==> src/rtl/colour_pkg.sv <==
// colour_pkg: shared definitions for the ColourMemory2000 datapath.
//   Colour codes (one-hot nibbles, 0 = unlit), LFSR feedback taps,
//   the sequence generator FSM state type and small colour helpers.
package colour_pkg;

  localparam logic [3:0]  C_BLACK  = 4'd0;
  localparam logic [3:0]  C_GREEN  = 4'd1;
  localparam logic [3:0]  C_RED    = 4'd2;
  localparam logic [3:0]  C_BLUE   = 4'd4;
  localparam logic [3:0]  C_YELLOW = 4'd8;

  localparam logic [15:0] LFSR_TAPS = 16'hB400;

  typedef enum logic {S_IDLE, S_FILL} seq_state_e;

  // Colour draw from the LFSR: one-hot of the two low bits.
  // Takes the whole state so callers need not slice it.
  function automatic logic [3:0] colour_draw(input logic [15:0] s);
    logic [3:0] c;
    case (s[1:0])
      2'd0:    c = C_GREEN;
      2'd1:    c = C_RED;
      2'd2:    c = C_BLUE;
      default: c = C_YELLOW;
    endcase
    return c;
  endfunction

  // Rotate a colour nibble left by one (yellow wraps to green).
  function automatic logic [3:0] rotl4(input logic [3:0] c);
    return {c[2:0], c[3]};
  endfunction

endpackage

==> src/rtl/lfsr16.sv <==
// lfsr16: free-running 16-bit Galois LFSR, shifts every clock.
//   clock : system clock
//   reset : asynchronous active-high reset, loads SEED
//   state : current register contents, never zero
module lfsr16
  import colour_pkg::*;
#(
  parameter logic [15:0] SEED = 16'hACE1
) (
  input  logic        clock,
  input  logic        reset,
  output logic [15:0] state
);

  // An all-zero state would lock the register up, so a zero seed becomes 1.
  localparam logic [15:0] SEED_NZ = (SEED == 16'h0) ? 16'h0001 : SEED;

  always_ff @(posedge clock or posedge reset) begin
    if (reset) state <= SEED_NZ;
    else       state <= {1'b0, state[15:1]} ^ (state[0] ? LFSR_TAPS : 16'h0);
  end

endmodule

==> src/rtl/colour_sequence_gen.sv <==
// colour_sequence_gen: builds the packed one-hot colour sequence for the
// game FSM, refilling it on every newGame / nextLevel request.
//   clock, reset     : system clock, async active-high reset
//   newGame          : pulse, length <= INIT_LENGTH and refill (wins ties)
//   nextLevel        : pulse, length <= length+1 (saturating) and refill
//   coloursequence   : slot i at [4i+3:4i]; valid slots one-hot, rest 0
//   seqLength        : number of valid slots
//   busy             : fill in progress (MAX_LENGTH cycles)
//   seqValid         : last fill completed
//   levelMaxed       : seqLength == MAX_LENGTH
module colour_sequence_gen
  import colour_pkg::*;
#(
  parameter int          MAX_LENGTH  = 8,
  parameter int          INIT_LENGTH = 3,
  parameter logic [15:0] SEED        = 16'hACE1,
  localparam int         LENW        = $clog2(MAX_LENGTH + 1),
  localparam int         IDXW        = $clog2(MAX_LENGTH)
) (
  input  logic                    clock,
  input  logic                    reset,
  input  logic                    newGame,
  input  logic                    nextLevel,
  output logic [4*MAX_LENGTH-1:0] coloursequence,
  output logic [LENW-1:0]         seqLength,
  output logic                    busy,
  output logic                    seqValid,
  output logic                    levelMaxed
);

  localparam logic [LENW-1:0] LEN_INIT = LENW'(INIT_LENGTH);
  localparam logic [LENW-1:0] LEN_MAX  = LENW'(MAX_LENGTH);
  localparam logic [IDXW-1:0] IDX_LAST = IDXW'(MAX_LENGTH - 1);

  seq_state_e                        state_q;
  logic [IDXW-1:0]                   idx_q;
  logic [MAX_LENGTH-1:0][3:0]        seq_q;
  logic [LENW-1:0]                   len_q, len_d;
  logic                              busy_q, valid_q, maxed_q;
  logic [15:0]                       lfsr_q;
  logic [3:0]                        col, prev, slot_d;

  lfsr16 #(.SEED(SEED)) u_lfsr (
    .clock (clock),
    .reset (reset),
    .state (lfsr_q)
  );

  always_comb begin
    col    = colour_draw(lfsr_q);
    prev   = (idx_q != '0) ? seq_q[idx_q - IDXW'(1)] : C_BLACK;
    // Slot 0 compares against black, which a drawn colour never equals.
    slot_d = C_BLACK;
    if (LENW'(idx_q) < len_q) slot_d = (col == prev) ? rotl4(col) : col;

    len_d = len_q;
    if (newGame)        len_d = LEN_INIT;
    else if (nextLevel) len_d = (len_q == LEN_MAX) ? len_q : len_q + LENW'(1);
  end

  always_ff @(posedge clock or posedge reset) begin
    if (reset) begin
      state_q <= S_IDLE;
      idx_q   <= '0;
      seq_q   <= '0;
      len_q   <= LEN_INIT;
      busy_q  <= 1'b0;
      valid_q <= 1'b0;
      maxed_q <= (INIT_LENGTH == MAX_LENGTH);
    end else begin
      case (state_q)
        S_IDLE: begin
          if (newGame || nextLevel) begin
            len_q   <= len_d;
            maxed_q <= (len_d == LEN_MAX);
            valid_q <= 1'b0;
            busy_q  <= 1'b1;
            idx_q   <= '0;
            state_q <= S_FILL;
          end
        end
        S_FILL: begin
          // Requests here are dropped, not queued.
          seq_q[idx_q] <= slot_d;
          if (idx_q == IDX_LAST) begin
            busy_q  <= 1'b0;
            valid_q <= 1'b1;
            state_q <= S_IDLE;
          end else begin
            idx_q <= idx_q + IDXW'(1);
          end
        end
        default: state_q <= S_IDLE;
      endcase
    end
  end

  assign coloursequence = seq_q;
  assign seqLength      = len_q;
  assign busy           = busy_q;
  assign seqValid       = valid_q;
  assign levelMaxed     = maxed_q;

endmodule

==> config.mk <==
export PLATFORM = ihp-sg13g2
export DESIGN_NAME = colour_sequence_gen
export DESIGN_NICKNAME = d
export VERILOG_FILES = /design/src/rtl/colour_pkg.sv /design/src/rtl/lfsr16.sv /design/src/rtl/colour_sequence_gen.sv
export SDC_FILE = /design/constraint.sdc
export NUM_CORES = 1
export LEC_CHECK = 0
export ABC_AREA = 1
export BUFFER_PORTS_ARGS = -buffer_cell sg13g2_buf_2
export CAP_MARGIN = 20
export CELL_PAD_IN_SITES_DETAIL_PLACEMENT = 0
export CELL_PAD_IN_SITES_GLOBAL_PLACEMENT = 2
export CORE_UTILIZATION = 40
export DETAILED_ROUTE_END_ITERATION = 8
export PLACE_DENSITY = 0.95
export SETUP_SLACK_MARGIN = 0.5
export SLEW_MARGIN = 15
export SYNTH_ARGS = -nofsm -noshare
export SYNTH_HDL_FRONTEND = slang
export SYNTH_SLANG_ARGS = --single-unit
==> constraint.sdc <==
create_clock -name clock -period 4.06 [get_ports clock]
set_input_delay 1.218 -clock clock [delete_from_list [all_inputs] [get_ports clock]]
set_output_delay 1.218 -clock clock [all_outputs]
set_load 0.01 [all_outputs]
Word-level counts from Yosys, hierarchy flattened --
Index checks and enable logic that the tools add are counted. Widths: inputs -> output; s select.
Word-level totals: register bits 59, input port bits 4, output and inout bits 39
Operators by class: add/subtract/negate cells 3, magnitude comparators 4, eq/ne operators 9, mux-type cells 25, bitwise logic cells 2, reduce and logical (&&, ||, !) cells 7
Operator list (count):
- $bwmux 32 | 1
- $mux 4 | 8
- $mux 16 | 1
- $xor 15x16->16 | 1
- $bmux 4 s3 | 1
- $demux 4 s3 | 1
- $pmux 4 s3 | 1
- $eq 4x4->1 const B | 2
- $lt 3x4->1 const B | 2
- $mux 1 | 6
- $mux 3 | 2
- $pmux 1 s2 | 3
- $pmux 3 s2 | 1
- $reduce_and 2->1 | 3
- $add 4x1->4 const B | 1
- $eq 4x4->1 | 1
- $lt 3x4->1 | 1
- $ne 2x2->1 const B | 2
- $add 3x1->3 const B | 1
- $eq 3x3->1 const B | 1
- $ge 3x1->1 const B | 1
- $reduce_bool 3->1 | 1
- $sub 3x1->3 const B | 1
- $eq 2x1->1 const B | 1
- other kinds (6) | 6

Logic depth before layout (Yosys ltp) --
Gate-level depths: netlist (run 1).
depth after elaboration 8, mapped depth 14, gate-level depth less buffers 14

Cells and area by module --
From an unflattened synthesis (run 1), not the netlist that was laid out.
Unflattened totals: cell total of the unflattened synthesis 344, area, all modules 5183.7 um2
Modules (own cells, without submodules):
- colour_sequence_gen | instances 1, cells an instance 313, area each 4291.0 um2
- lfsr16 | instances 1, cells an instance 31, area each 892.7 um2

Worst setup path before layout (run 1) --
No wires, ideal clock.
path type input port to flip-flop, from input nextLevel, to register maxed_q (netlist: levelMaxed), library setup time 0.128 ns, data arrival time 1.674 ns, data required time 3.932 ns, setup slack 2.259 ns, cell stages on the path 6, path buffers 0, cells stage by stage nand2_1 nor2_1 nand2_1 xnor2_1 nand2_1 o21ai_1
Between the ends: longest elaborated chain between the ends 3, elaborated cells on any way between the ends 5, classes of those cells eq/ne (1); mux (2); reduce/logical (2)
RTL lines:
- start, declared | RTL line colour_sequence_gen.sv:23 | input logic nextLevel,
- $mux 4 | RTL line colour_sequence_gen.sv:58 | else if (nextLevel) len_d = (len_q == LEN_MAX) ? len_q : len_q + LENW'(1);
- $mux 4 | RTL line colour_sequence_gen.sv:57 | if (newGame) len_d = LEN_INIT;
- $eq 4x4->1 | RTL line colour_sequence_gen.sv:75 | maxed_q <= (len_d == LEN_MAX);
- end signal, assigned | RTL line colour_sequence_gen.sv:69 | maxed_q <= (INIT_LENGTH == MAX_LENGTH);
- end signal, assigned | RTL line colour_sequence_gen.sv:75
- end, declared | RTL line colour_sequence_gen.sv:39 | logic busy_q, valid_q, maxed_q;
Parallel ways exist; a longest one is shown, timed or not. A chain may end at the register's enable or synchronous reset.

==> results.ini, run 1 <==
[drt]
wl_per_cell_microns=25.2
wl_metal3_mm=4.81
routed-wl-metal4_microns=145
via_count=2364
via_per_inst=5.79
wl_metal2_mm=5.31
drc=0
detail-route-antenna-nets=0
dr.pass1.iters=4
top_layer=Metal5
drtIter0Drc=167
route.final.wire_length_mm=10.3

[setup_path]
worst-path-max-fanout=8
rr_startpoint=idx_q[1]
worstSetupEndpointType=async pin
path_class=in -> async
cp_cell_sequence=buf_2 -> inv_1 -> buf_1 -> buf_1 -> buf_1 -> buf_1
cp_data_arrival_time_ns=2.19
timing.rr.end=coloursequence[30]
r2r_slack_ns=2.14
cp-start-kind=primary input
crit_required_ns=4.21
critPathMaxStageDelay_ns=0.25
reg2reg_depth=14
crit_path_top_delay_cell=buf_1
cp_common_cell=buf_1

[timing]
fin_crit_ns=2.04
worst_pin_slew_ns=0.394
report.final.slew_viol_count=0
skew_ns=0.00406
tns_ns=0
post-route-period-util_pct=50.2
fmax_mhz=490
final_hold_viol_count=0
rsz0062_at_grt=no
drv_fanout=1
finalSetupViolations=0
relSlewSlack_pct=84.3
setup_slack_ns=2.02

[clock_tree]
clock-sinks=59
cts_resized=0
numCtsBuffers=17
clk_pin_slew_ns=0.03
cts_setup_buffers=0
ctsHoldBuffers=0
clock_path_buffers=2
clkLatencyLatePin_ns=0.33
cts_tree=built
htreeDepth=4
cts_root_buf=buf_4

[finish]
area_growth_pct=15.0
fin_nets=409
nFillCells=796
layout-drive-gt1-share_pct=22.3
num_antenna_cells=0

[floorplan]
dieArea_sq_um=22500
die_w_microns=150
rows=30
fp.dieH_microns=150
ios=43
start_util_pct=40.8
coreArea_sq_um=13000
taps=0

[global_routing]
grt-ovfl-total=0
antenna_found_initial=0
grt_pass1_vias=2452
grt_max_degree=17
grt_pass1_wl_mm=16.4
grtUsageTotal_pct=6.79

[pwr]
p_switching_mw=0.798
p_int_mw=1.56
pwr-share-seq_pct=45.9
peakVddDrop_v=0.00404
swShare_pct=33.8
p_clk_share_pct=19.7
cellLeakagePower_nw=457
power.density_nw_per_um2=388
pwr-share-comb_pct=34.4

[place]
post-place-ws_ns=1.66
portBuffers=42
globalplace.congestion=0.467
dp_hpwl_mm=7.79

[hold_path]
min_path_cells=0
hold_path_class=reg -> reg
hold_path.startpoint=u_lfsr.state[3]
whs_endpoint=u_lfsr.state[2]

[yosys]
syn-num-nets=339
syn_area_per_cell_sq_um=15.8
ys_ff_latch=59
synth_ff_type=dfrbpq_1
synthTopCellsByCount=nand2_1 (98), dfrbpq_1 (59), nand3_1 (46)
synth_area_leaders=dfrbpq_1 (55%), nand2_1 (13%), nand3_1 (7.9%)
synth_top_area_share_pct=54.7
ys_types=24
yosys.area.top_type=dfrbpq_1
yosysMostFrequentCell=nand2_1
syn_inst=335
synth_area_sq_um=5280
seq_area_frac_synth_pct=54.7
ys_warn_count=1

[status]
violations=max-fanout violations
status=finished with violations

[run]
cap_violations=0

## worst max-delay path by stage
stage / start / endpoint / slack (ns) / depth (start not counted)
floorplan: reset / busy / 1.60 / 1
global placement: reset / coloursequence[16] / 1.71 / 6
detailed placement: reset / coloursequence[19] / 1.66 / 6
CTS: reset / coloursequence[19] / 2.01 / 6
global route: idx_q[1] / coloursequence[30] / 1.91 / 14
finish: reset / coloursequence[19] / 2.02 / 6
## layout by cell type (no fill, tap or decap), drive strengths merged, types with 2 or more instances in the layout
master / n
nand2: 113
buf: 73
dfrbpq: 59
nand3: 46
inv: 41
nor2: 21
o21ai: 12
nand2b: 12
nor3: 10
a21oi: 8
xnor2: 6
a21o: 2
xor2: 2
## per-layer routing
metal   track usage [%]  vias to the layer above
Metal1                -                     1263
Metal2             16.2                     1064
Metal3             11.4                       32
Metal4                0                        5
Metal5                0                        -
## metrics by stage
step	std cells	power [mW]	utilization, %	hold slack, ns	instance area (sq um)
6_report	408	2.36	46.9	0.194	6070
3_5_place_dp	386	1.90	43.6	0.188	5650
5_1_grt	408	2.51	46.9	0.200	6070
3_3_place_gp	386	1.90	43.6	0.186	5650
2_1_floorplan	335	1.63	-	0.184	5280
4_1_cts	408	2.37	46.9	0.197	6070
## power by group through the flow
stage          logic (mW)  clock network (mW)  registers, mW
2_1_floorplan       0.540                   0           1.09
6_report            0.812               0.465           1.08
3_3_place_gp        0.808                   0           1.09
5_1_grt             0.908               0.507           1.10
4_1_cts             0.815               0.474           1.08
3_5_place_dp        0.814                   0           1.09
## flip-flops by register name, summed over array words and instances, names as in the netlist
signal,count
busy,1
coloursequence,32
idx_q,3
levelMaxed,1
seqLength,4
seqValid,1
state_q,1
u_lfsr.state,16
## final cells by class
| type | count | area (sq um) | share of cell area (%) |
|---|---|---|---|
| clock buffer | 17 | 392 | 6.45 |
| multi-input combinational | 235 | 2080 | 34.2 |
| timing repair buffer | 56 | 483 | 7.95 |
| sequential | 59 | 2890 | 47.6 |
| inverter | 36 | 205 | 3.38 |
| clock inverter | 5 | 27.2 | 0.448 |
## kinds of logic (layout without fill, tap and decap cells)
group	after synthesis	in the layout	synth area share [%]
xor gates and xnor gates	8	8	2.20
and+or+nand+nor	203	203	32.3
DFF	59	59	54.7
buffers and inverters	41	114	5.95
AOI/OAI and AO/OA	24	24	4.81
## critical path: cells and delay by family
| kind | cells | cell delay [ns] |
|---|---|---|
| buf+inv | 6 | 0.98 |
Power figures use the tool's default switching activity.
==> run 2: changes to the inputs <==
--- a/config.mk
+++ b/config.mk
@@ -10,9 +10,9 @@
 export CAP_MARGIN = 20
 export CELL_PAD_IN_SITES_DETAIL_PLACEMENT = 0
 export CELL_PAD_IN_SITES_GLOBAL_PLACEMENT = 2
-export CORE_UTILIZATION = 40
+export CORE_UTILIZATION = 34
 export DETAILED_ROUTE_END_ITERATION = 8
-export PLACE_DENSITY = 0.95
+export PLACE_DENSITY = 0.88
 export SETUP_SLACK_MARGIN = 0.5
 export SLEW_MARGIN = 15
 export SYNTH_ARGS = -nofsm -noshare
==> constraint.sdc (replaced) <==
create_clock -name clock -period 1.83 [get_ports clock]
set_input_delay 0.549 -clock clock [delete_from_list [all_inputs] [get_ports clock]]
set_output_delay 0.549 -clock clock [all_outputs]
set_load 0.01 [all_outputs]
==> results.ini, run 2 (synthesis results as in run 1) <==
[status]
status=finished with violations
violations=max-fanout violations

[timing]
worst_pin_slew_ns=0.382
skew_ns=0.00548
final_hold_viol_count=0
report.final.slew_viol_count=0
finalSetupViolations=0
post-route-period-util_pct=81.8
drv_fanout=1
fmax_mhz=668
rsz0062_at_grt=yes
fin_crit_ns=1.50
tns_ns=0
relSlewSlack_pct=84.8

[global_routing]
grt_pass1_wl_mm=17.0
grt_pass1_vias=2548
grt_max_degree=17
grtUsageTotal_pct=6.03
grt-ovfl-total=0
antenna_found_initial=0

[run]
cap_violations=0

[drt]
dr.pass1.iters=4
drtIter0Drc=125
wl_metal3_mm=5.08
route.final.wire_length_mm=10.9
wl_per_cell_microns=25.6
wl_metal2_mm=5.69
detail-route-antenna-nets=0
top_layer=Metal4
routed-wl-metal4_microns=111
via_per_inst=5.77
drc=0
via_count=2454

[pwr]
power.density_nw_per_um2=873
peakVddDrop_v=0.0159
cellLeakagePower_nw=576

[setup_path]
path_class=reg -> reg
cp_data_arrival_time_ns=1.70
crit_required_ns=2.03
r2r_slack_ns=0.33
worstSetupEndpointType=register
worst-path-max-fanout=8
cp-start-kind=register

[clock_tree]
htreeDepth=4
clk_pin_slew_ns=0.03
cts_root_buf=buf_4
clock-sinks=59
clkLatencyLatePin_ns=0.33
clock_path_buffers=2
cts_tree=built
numCtsBuffers=17

[floorplan]
ios=43
taps=0
coreArea_sq_um=15000
start_util_pct=35.1
die_w_microns=160
rows=32
fp.dieH_microns=160
dieArea_sq_um=25500

[finish]
fin_nets=426
layout-drive-gt1-share_pct=25.6
final_cell_mix=nand2_1 (98), dfrbpq_1 (57), nand3_1 (46), buf_2 (46), inv_1 (34)
layout_commonest_cell=nand2_1
largest_reg_flops=32
num_antenna_cells=0
fin_area_sq_um=6320
instances_no_fill=425
area_growth_pct=19.8

[place]
globalplace.congestion=0.484
dp_hpwl_mm=8.06
portBuffers=42
dp.cells=390
place_area_sq_um=5690

[hold_path]
hold_path_class=reg -> reg

==> run 2: changes by cell type in the layout (fill, tap and decap cells not counted) <==
cell      previous run  this run
buf_1               14        20
buf_8               16        22
buf_2               42        46
inv_1               38        34
inv_2                2         6
dfrbpq_1            59        57
dfrbpq_2             0         2
buf_4                1         2
nor2_1              15        14
nor2_2               6         7
==> run 2: where the power goes <==
group,internal [mW],total (mW),switching [mW]
clock network,0.665,1.04,0.371
logic,0.816,2.07,1.26
registers,2.20,2.41,0.203
total,3.69,5.52,1.83
==> run 2: through the flow <==
| step | setup WS (ns) | utilization (%) | hold WS [ns] | total power, mW |
|---|---|---|---|---|
| finish | 0.333 | 42.0 | 0.191 | 5.52 |
| global route | 0.245 | 42.0 | 0.192 | 5.84 |
| CTS | 0.378 | 41.7 | 0.195 | 5.49 |
| detailed placement | 0.179 | 37.8 | 0.185 | 4.23 |
| global placement | 0.214 | 37.8 | 0.185 | 4.21 |
| floorplan | 0.564 | - | 0.184 | 3.61 |
==> run 2: metal layers <==
layer / vias to the layer above / GRT usage (%)
Metal1: 1298 / -
Metal2: 1132 / 14.6
Metal3: 24 / 10.1
Metal4: 0 / 0
Metal5: - / 0
==> run 2: repair_timing <==
item	in CTS	in global routing
hold buffers	0	0
setup buffers	9	4
gates cloned	0	0
pin swaps	10	18
setup endpoints to repair	32	34
resized for setup	12	5
==> run 2: worst paths after layout <==
| kind | startpoint | to | depth (start not counted) |
|---|---|---|---|
| min in group asynchronous | reset | coloursequence[31] | 2 |
| max in group asynchronous | reset | coloursequence[16] | 4 |
| hold reg to reg | u_lfsr.state[2] | u_lfsr.state[1] | 0 |
| hold / removal | u_lfsr.state[2] | u_lfsr.state[1] | 0 |
| setup / recovery | idx_q[1] | coloursequence[7] | 14 |
| setup reg to reg | idx_q[1] | coloursequence[7] | 14 |
==> run 2: final cells by class <==
type,instances,area (sq um)
Timing Repair Buffer,73,719
Clock buffer,17,392
Inverter,36,212
Multi-Input combinational cell,235,2080
Sequential cell,59,2890
Clock inverter,5,27.2
Fill cell,949,8710
==> run 2: worst max-delay path: stages, from the launching register on <==
cell and delay, ns:
dfrbpq_2 0.21, buf_2 0.09, nor2_2 0.12, inv_2 0.06
o21ai_1 0.09, nand2_1 0.08, nand2_1 0.04, nand2_1 0.06
nand2_2 0.05, inv_1 0.04, nand2_2 0.06, nor3_2 0.04
nor2_2 0.17, nand3_1 0.17, nand2_1 0.07
==> run 3: changes to the inputs <==
--- a/config.mk
+++ b/config.mk
@@ -10,9 +10,9 @@
 export CAP_MARGIN = 20
 export CELL_PAD_IN_SITES_DETAIL_PLACEMENT = 0
 export CELL_PAD_IN_SITES_GLOBAL_PLACEMENT = 2
-export CORE_UTILIZATION = 34
+export CORE_UTILIZATION = 37
 export DETAILED_ROUTE_END_ITERATION = 8
-export PLACE_DENSITY = 0.88
+export PLACE_DENSITY = 0.9
 export SETUP_SLACK_MARGIN = 0.5
 export SLEW_MARGIN = 15
 export SYNTH_ARGS = -nofsm -noshare
==> constraint.sdc (replaced) <==
create_clock -name clock -period 1.4 [get_ports clock]
set_input_delay 0.42 -clock clock [delete_from_list [all_inputs] [get_ports clock]]
set_output_delay 0.42 -clock clock [all_outputs]
set_load 0.01 [all_outputs]
==> results.ini, run 3 (synthesis results as in run 1) <==
[status]
status=finished with violations
violations=max-fanout violations, negative setup slack

[drt]
detail-route-antenna-nets=0
wl_per_cell_microns=25.1
dr.pass1.iters=4
via_count=2590
drtIter0Drc=129
via_per_inst=5.64
route.final.wire_length_mm=11.5
drc=0

[finish]
fin_area_sq_um=7240
layout_commonest_cell=nand2_1
area_growth_pct=37.2
layout-drive-gt1-share_pct=35.1
num_antenna_cells=0
final_cell_mix=nand2_1 (95), buf_8 (60), buf_1 (48)
fin_nets=450
largest_reg_flops=32

[clock_tree]
htreeDepth=4
cts_root_buf=buf_4
numCtsBuffers=17
clk_pin_slew_ns=0.03
clock_path_buffers=2
cts_tree=built
clkLatencyLatePin_ns=0.33
clock-sinks=59

[timing]
final_hold_viol_count=0
setup_slack_ns=-0.0812
fmax_mhz=675
report.final.slew_viol_count=0
drv_fanout=1
skew_ns=0.00845
worst_pin_slew_ns=0.379
relSlewSlack_pct=84.9
post-route-period-util_pct=106
rsz0062_at_grt=yes
finalSetupViolations=32
fin_crit_ns=1.48

[pwr]
peakVddDrop_v=0.0152
cellLeakagePower_nw=478
total_power_mw=8.16
power.density_nw_per_um2=1130

[setup_path]
worst-path-max-fanout=8
critPathMaxStageDelay_ns=0.24
cp-start-kind=register
crit_family=simple AND/OR/NAND/NOR gates
cp_common_cell=nand3_1
cp_data_arrival_time_ns=1.69
crit_path_top_delay_cell=dfrbpq_2
cp_cell_sequence=inv_4 -> buf_8 -> nand2b_2 -> nand3_1 -> a21oi_2 -> nand3_1 -> nand2_1 -> nand2_2 -> nor3_2 -> nor2_2 -> buf_8 -> nand3_1 -> nand2_1
worstSetupEndpointType=register
path_class=reg -> reg
crit_required_ns=1.61
path_buf_inv=3

[floorplan]
ios=43
rows=31
fp.dieH_microns=154
coreArea_sq_um=13900
die_w_microns=154
start_util_pct=37.9
dieArea_sq_um=23900
taps=0

[global_routing]
grtUsagemetal3_pct=11.5
grtUsageTotal_pct=6.93
grt_pass1_vias=2797
busiest_layer=Metal2
grt_max_degree=17
grt-ovfl-total=0
antenna_found_initial=0
gr-usage-metal4_pct=0.173
grt_util_metal2_pct=16.7
grt_pass1_wl_mm=18.5

[place]
place_area_sq_um=5870
dp_hpwl_mm=8.53
portBuffers=42
globalplace.congestion=0.504

[hold_path]
hold_path_class=reg -> reg

[run]
cap_violations=0

run 3: path summary, 6_finish.rpt:
path | to | slack (ns) | depth (start not counted) | from
hold reg to reg | u_lfsr.state[3] | 0.19 | 0 | u_lfsr.state[4]
setup / recovery | coloursequence[18] | -0.08 | 13 | idx_q[1]
setup reg to reg | coloursequence[18] | -0.08 | 13 | idx_q[1]
min in group asynchronous | coloursequence[13] | 0.31 | 2 | reset
max in group asynchronous | coloursequence[5] | 0.67 | 4 | reset
hold / removal | u_lfsr.state[3] | 0.19 | 0 | u_lfsr.state[4]
run 3: where the power goes:
group / switching (mW) / internal (mW) / total (mW)
Sequential: 0.319 / 2.95 / 3.27
Combinational: 1.71 / 1.71 / 3.42
Clock: 0.525 / 0.950 / 1.48
run 3: final cells by class:
cell class | instances | area, sq um
Clock buffer | 27 | 464
Inverter | 36 | 232
Timing Repair Buffer | 97 | 1460
Clock inverter | 5 | 27.2
Fill cell | 807 | 6710
Sequential cell | 59 | 2960
Multi-Input combinational cell | 235 | 2100
run 3: per-stage QoR:
step / TNS (ns) / setup slack, ns / utilization (%) / instances / hold WS, ns
final: -1.58 / -0.0812 / 51.9 / 459 / 0.193
after global routing: -4.46 / -0.165 / 51.9 / 459 / 0.199
after CTS: -0.996 / -0.0596 / 50.9 / 454 / 0.193
after detailed placement: -2.14 / -0.0914 / 42.1 / 400 / 0.187
after global placement: -1.80 / -0.0759 / 42.1 / 400 / 0.187
after floorplan: 0 / 0.220 / - / 335 / 0.184
run 3: metal layers:
layer   wire (microns)  share of wire [%]
Metal2            6120                 53
Metal3            5240                 45
Metal4             177                1.5
Metal5               0                  0
run 3: timing repair:
item,CTS,global route
endpoints found under the setup margin,75,78
pin swaps,8,12
setup buffers,22,5
gates resized for setup,77,18
hold buffers,0,0
run 3: worst register-to-register path, stage by stage, from the launching register on:
cell      delay [ns]
dfrbpq_2        0.24
inv_4           0.08
buf_8           0.10
nand2b_2        0.03
nand3_1         0.13
a21oi_2         0.11
nand3_1         0.12
nand2_1         0.08
nand2_2         0.08
nor3_2          0.11
nor2_2          0.06
buf_8           0.11
nand3_1         0.07
nand2_1         0.06
